### src/rtl/rec_unit_mq.sv
// rec_unit_mq: queues send orders and streams ORDER_IMGS buffer samples per order to the AXI side with valid/ready backpressure
module rec_unit_mq #(
  parameter int FIFO_DATA   = 25,
  parameter int ORDER_IMGS  = 50,
  parameter int ORDER_DEPTH = 4,
  parameter int ADDR_W      = 7,
  parameter int CNT_W       = $clog2(ORDER_DEPTH + 1)
) (
  input  logic                 clk,
  input  logic                 rst,
  input  logic                 rec_en,
  input  logic                 order_come,
  input  logic [FIFO_DATA-1:0] buf_in,
  input  logic                 valid,
  output logic                 send_enB,
  output logic [FIFO_DATA-1:0] AXI_OUT,
  output logic                 axi_valid,
  input  logic                 axi_ready,
  output logic [ADDR_W-1:0]    ramadd,
  output logic [CNT_W-1:0]     order_cnt,
  output logic                 order_full,
  output logic                 no_order,
  output logic                 sending,
  output logic                 frame_done,
  output logic                 order_drop
);
  localparam int IW = $clog2(ORDER_IMGS + 1);
  localparam logic [IW-1:0] IMGS = IW'(ORDER_IMGS);
  localparam logic [IW-1:0] LAST = IW'(ORDER_IMGS - 1);
  localparam logic [CNT_W-1:0] DEPTH = CNT_W'(ORDER_DEPTH);
  typedef enum logic {IDLE, XFER} state_t;
  state_t state_q, state_d;
  logic [IW-1:0] issued_q, issued_d, accepted_q, accepted_d;
  logic [CNT_W-1:0] order_cnt_q, order_cnt_d;
  logic [FIFO_DATA-1:0] axi_out_q, axi_out_d;
  logic [ADDR_W-1:0] ramadd_q, ramadd_d;
  logic axi_valid_q, axi_valid_d, frame_done_q, frame_done_d, order_drop_q, order_drop_d;
  logic cap, acc, last, inc, start;
  assign sending    = state_q == XFER;
  assign order_cnt  = order_cnt_q;
  assign order_full = order_cnt_q == DEPTH;
  assign no_order   = order_cnt_q == '0;
  assign AXI_OUT    = axi_out_q;
  assign axi_valid  = axi_valid_q;
  assign ramadd     = ramadd_q;
  assign frame_done = frame_done_q;
  assign order_drop = order_drop_q;
  // A new sample may be pulled only when the output register is empty or draining this cycle
  always_comb begin
    send_enB     = sending & rec_en & (issued_q < IMGS) & (~axi_valid_q | axi_ready);
    cap          = send_enB & valid;
    acc          = axi_valid_q & axi_ready;
    last         = sending & acc & (accepted_q == LAST);
    inc          = order_come & ~order_full;
    start        = (state_q == IDLE) & ~no_order & rec_en;
    state_d      = start ? XFER : last ? IDLE : state_q;
    issued_d     = start ? '0 : cap ? issued_q + IW'(1) : issued_q;
    accepted_d   = start ? '0 : acc ? accepted_q + IW'(1) : accepted_q;
    order_cnt_d  = order_cnt_q + CNT_W'(inc) - CNT_W'(last);
    axi_out_d    = cap ? buf_in : axi_out_q;
    ramadd_d     = cap ? ADDR_W'(issued_q) : ramadd_q;
    axi_valid_d  = cap | (axi_valid_q & ~axi_ready);
    frame_done_d = last;
    order_drop_d = order_come & order_full;
  end
  always_ff @(posedge clk) begin
    if (rst) begin
      state_q      <= IDLE;
      issued_q     <= '0;
      accepted_q   <= '0;
      order_cnt_q  <= '0;
      axi_out_q    <= '0;
      ramadd_q     <= '0;
      axi_valid_q  <= 1'b0;
      frame_done_q <= 1'b0;
      order_drop_q <= 1'b0;
    end else begin
      state_q      <= state_d;
      issued_q     <= issued_d;
      accepted_q   <= accepted_d;
      order_cnt_q  <= order_cnt_d;
      axi_out_q    <= axi_out_d;
      ramadd_q     <= ramadd_d;
      axi_valid_q  <= axi_valid_d;
      frame_done_q <= frame_done_d;
      order_drop_q <= order_drop_d;
    end
  end
endmodule
### config.mk
export PLATFORM = asap7
export DESIGN_NAME = rec_unit_mq
export DESIGN_NICKNAME = d
export VERILOG_FILES = /design/src/rtl/rec_unit_mq.sv
export SDC_FILE = /design/constraint.sdc
export NUM_CORES = 1
export LEC_CHECK = 0
export BUFFER_PORTS_ARGS = -buffer_cell BUFx2_ASAP7_75t_R
export CORE_AREA = 3 3 15.5 10.7
export CORNER = BC
export DETAILED_ROUTE_END_ITERATION = 16
export DIE_AREA = 0 0 18.5 13.7
export GPL_TIMING_DRIVEN = 0
export HOLD_SLACK_MARGIN = 6.0
export PLACE_DENSITY_LB_ADDON = 0.3
export SYNTH_ARGS = -nofsm -noshare
export SYNTH_HDL_FRONTEND = slang
export SYNTH_SLANG_ARGS = --single-unit
### constraint.sdc
# times in ps, capacitances in fF
create_clock -name clk -period 308 [get_ports clk]
set_input_delay 61.6 -clock clk [delete_from_list [all_inputs] [get_ports clk]]
set_output_delay 61.6 -clock clk [all_outputs]
set_load 1 [all_outputs]
==> flow_summary_export.csv <==
group,metric,value,unit
global_route,grt_pass1_vias,2377,
die,row_count,27,
final_layout,fin_area,43.73,µm²
global_route,grt_max_degree,15,
die,core_area,90.94,µm²
logic_synthesis,synth_nets,285,
die,start_util,39.94,%
logic_synthesis,synth_ff_type,"DFFHQNx1",
die,ios,73,
worst_setup_path,r2r_setup_slack,79,ps
timing,slew_headroom,77.81,%
clock_tree,clk_path_buf_depth,2,
logic_synthesis,synth.distinct_cells,38,
job,drv_cap,0,
logic_synthesis,ys_ff_latch,50,
drt,ant_nets,0,
worst_setup_path,cp-startpoint,"issued_q[2]",
drt,vias_per_cell,6.514,
logic_synthesis,synth_async_sr_flop_share,0,%
timing,final-max-slew-violation-count,0,
power,worst_ir_drop_vdd,2602,µV
logic_synthesis,yosys.cell_count.top_type,"DFFHQNx1",
worst_setup_path,crit_type,"reg -> out",
final_layout,n_antenna_cell,0,
timing,rsz0062_at_grt,"false",
worst_setup_path,startpoint_type,"register",
logic_synthesis,netlist_top_cells_count,"DFFHQNx1, INVx1, AOI221x1, NOR2x1, AND3x1",
logic_synthesis,synth.yosys.seq_area_share,40.14,%
clock_tree,hold_buffers,0,
die,dieHeight,13.70,µm
worst_setup_path,cp_max_fo,10,
power,power,0.0004966,W
logic_synthesis,syn_area_per_cell,0.1436,µm²
drt,routed_wl,852,µm
logic_synthesis,yosys.area.top_type_share,40.14,%
logic_synthesis,synth_area_leaders,"DFFHQNx1, AOI221x1, NOR2x1",
worst_setup_path,regToRegEndpoint,"order_cnt[2]",
power,leakage,24.63,nW
status,status,"complete, no violations",
worst_setup_path,r2r-start,"sending",
drt,via_count,2508,
clock_tree,insertion_delay,44,ps
clock_tree,htree_levels,2,
clock_tree,cts_setup_buffers,0,
timing,finalSetupViolCount,0,
final_layout,register_area,14.58,µm²
logic_synthesis,synth_area,36.32,µm²
clock_tree,clkSlewWorstSetupHoldPaths,20,ps
global_route,gr-total-overflow,0,
final_layout,syn2layout_area_growth,20.39,%
logic_synthesis,yosys_warnings,1,
drt,dr.pass1.iters,2,
place,dp_hpwl,677.8,µm
timing,fin_setup_tns,0,ps
final_layout,drive_gt1_share,38.07,%
final_layout,multi_input_area,17.77,µm²
place,routabilityCongestion,0.5250,
worst_setup_path,crit_end,"send_enB",
worst_hold_path,hold_path.class,"in -> reg",
timing,period_needed,277.3,ps
logic_synthesis,syn_inst,253,
global_route,grt_first_pass_wirelength,1.304,mm
place,place_area,43.00,µm²
drt,routedWlPerCell,2.213,µm
timing,fin_crit_sh,90.04,%
timing,fin_skew,2.649,ps
timing,fmax,3.606,GHz
worst_setup_path,r2r_cells,8,
global_route,grt_use_total,4.102,%
final_layout,nets,362,
timing,hold_violations,0,
clock_tree,clock_sinks,50,
clock_tree,cts-root-buf,"BUFx4",
die,die-area,253.5,µm²
die,die_w,18.50,µm
logic_synthesis,yosysTopAreaCell,"DFFHQNx1",
worst_setup_path,cp.arrival,216,ps
power,p_per_area,11360,nW/µm²
worst_setup_path,required,246,ps
clock_tree,cts_resized,0,
place,io_buffers,70,
clock_tree,tritoncts,"done",
drt,dr.first_iter.drc_count,42,
final_layout,nFillCells,494,
clock_tree,cts_made_buffers,5,
drt,drcViolationCount,0,
timing,worstMarginPinSlew,71.01,ps
worst_setup_path,worstSetupEndpointType,"output pin",
## sequential cells by signal, indices dropped and copies added, names as in the netlist
name and flops:
order_drop 1, order_cnt 3, sending 1, frame_done 1, issued_q 6, AXI_OUT 25
axi_valid 1, accepted_q 6, ramadd 6
## per-stage QoR
| stage | hold WS (ps) | std cells | worst slack, ps | utilization (%) |
|---|---|---|---|---|
| 2_1_floorplan | 39.08 | 253 | 81.68 | - |
| 3_3_place_gp | 40.41 | 377 | 62.26 | 47.28 |
| 3_5_place_dp | 41.17 | 377 | 61.48 | 47.28 |
| 4_1_cts | 27.55 | 385 | 30.36 | 48.08 |
| 5_1_grt | 26.59 | 385 | 21.31 | 48.08 |
| 6_report | 28.73 | 385 | 30.66 | 48.08 |
## routing by layer
metal	wire length (µm)	track usage (%)	vias up	part of all wire, %
M1	-	-	1011	-
M2	332	8.544	1286	39
M3	327	6.263	141	38
M4	108	2.985	70	13
M5	84	2.670	0	9.9
M6	0	0	0	0
M7	0	0	-	0
## where the power goes
part           internal (W)  switching (W)  total (W)
Clock             0.0000492      0.0000787   0.000128
Sequential         0.000262     0.00000971   0.000271
Combinational     0.0000473      0.0000500  0.0000973
## worst max-delay path, stage by stage (launching register included)
cell      delay (ps)
DFFHQNx1          51
AND3x4            29
OR3x2             35
AND2x4            23
BUFx12f           15
BUFx2             15
## placed cells by master (no fill, tap or decap), types with 2 or more instances in the layout
cell type,Yosys,routed
OA21x2,4,4
AND5x1,3,3
AO21x1,4,4
DFFHQNx1,50,50
AOI211x1,3,3
OR3x1,2,2
AOI221x1,29,29
AND2x2,9,9
XOR2x2,2,2
NOR2x1,28,28
OA31x2,2,2
AND4x1,2,2
XNOR2x2,3,3
AOI21x1,3,3
BUFx6f,5,5
OR3x2,2,2
NAND2x1,4,4
BUFx4,0,5
INVx1,49,49
OR2x2,2,2
OAI21x1,3,3
BUFx2,10,82
OR5x1,4,4
AND3x1,15,15
## area by class of cell
| cell class | count | share of cell area (%) |
|---|---|---|
| Multi-Input combinational cell | 136 | 40.65 |
| Sequential cell | 50 | 33.34 |
| Timing Repair Buffer | 70 | 11.67 |
| Inverter | 50 | 5.035 |
| Buffer | 16 | 3.935 |
| Tap cell | 54 | 3.601 |
| Clock buffer | 7 | 1.501 |
| Clock inverter | 1 | 0.1667 |
| Tie cell | 1 | 0.1000 |
## worst min path at each step
stage          slack, ps        from          to  cells past startpoint
3_3_place_gp          40   ramadd[5]   ramadd[5]                      1
4_1_cts               28  order_come  order_drop                      2
2_1_floorplan         39   ramadd[4]   ramadd[4]                      1
6_report              29  order_come  order_drop                      2
5_1_grt               27  order_come  order_drop                      2
3_5_place_dp          41   ramadd[5]   ramadd[5]                      1
## logic make-up after synthesis
family                   synth area share (%)
XOR/XNOR                                2.208
AO/OA/AOI/OAI                           25.05
AND/OR/NAND/NOR                         21.12
other                                  0.1204
flip-flops                              40.14
buffers and inverters                   10.80
adder cells (fa/ha/maj)                0.5620
Power figures use the tool's default switching activity.
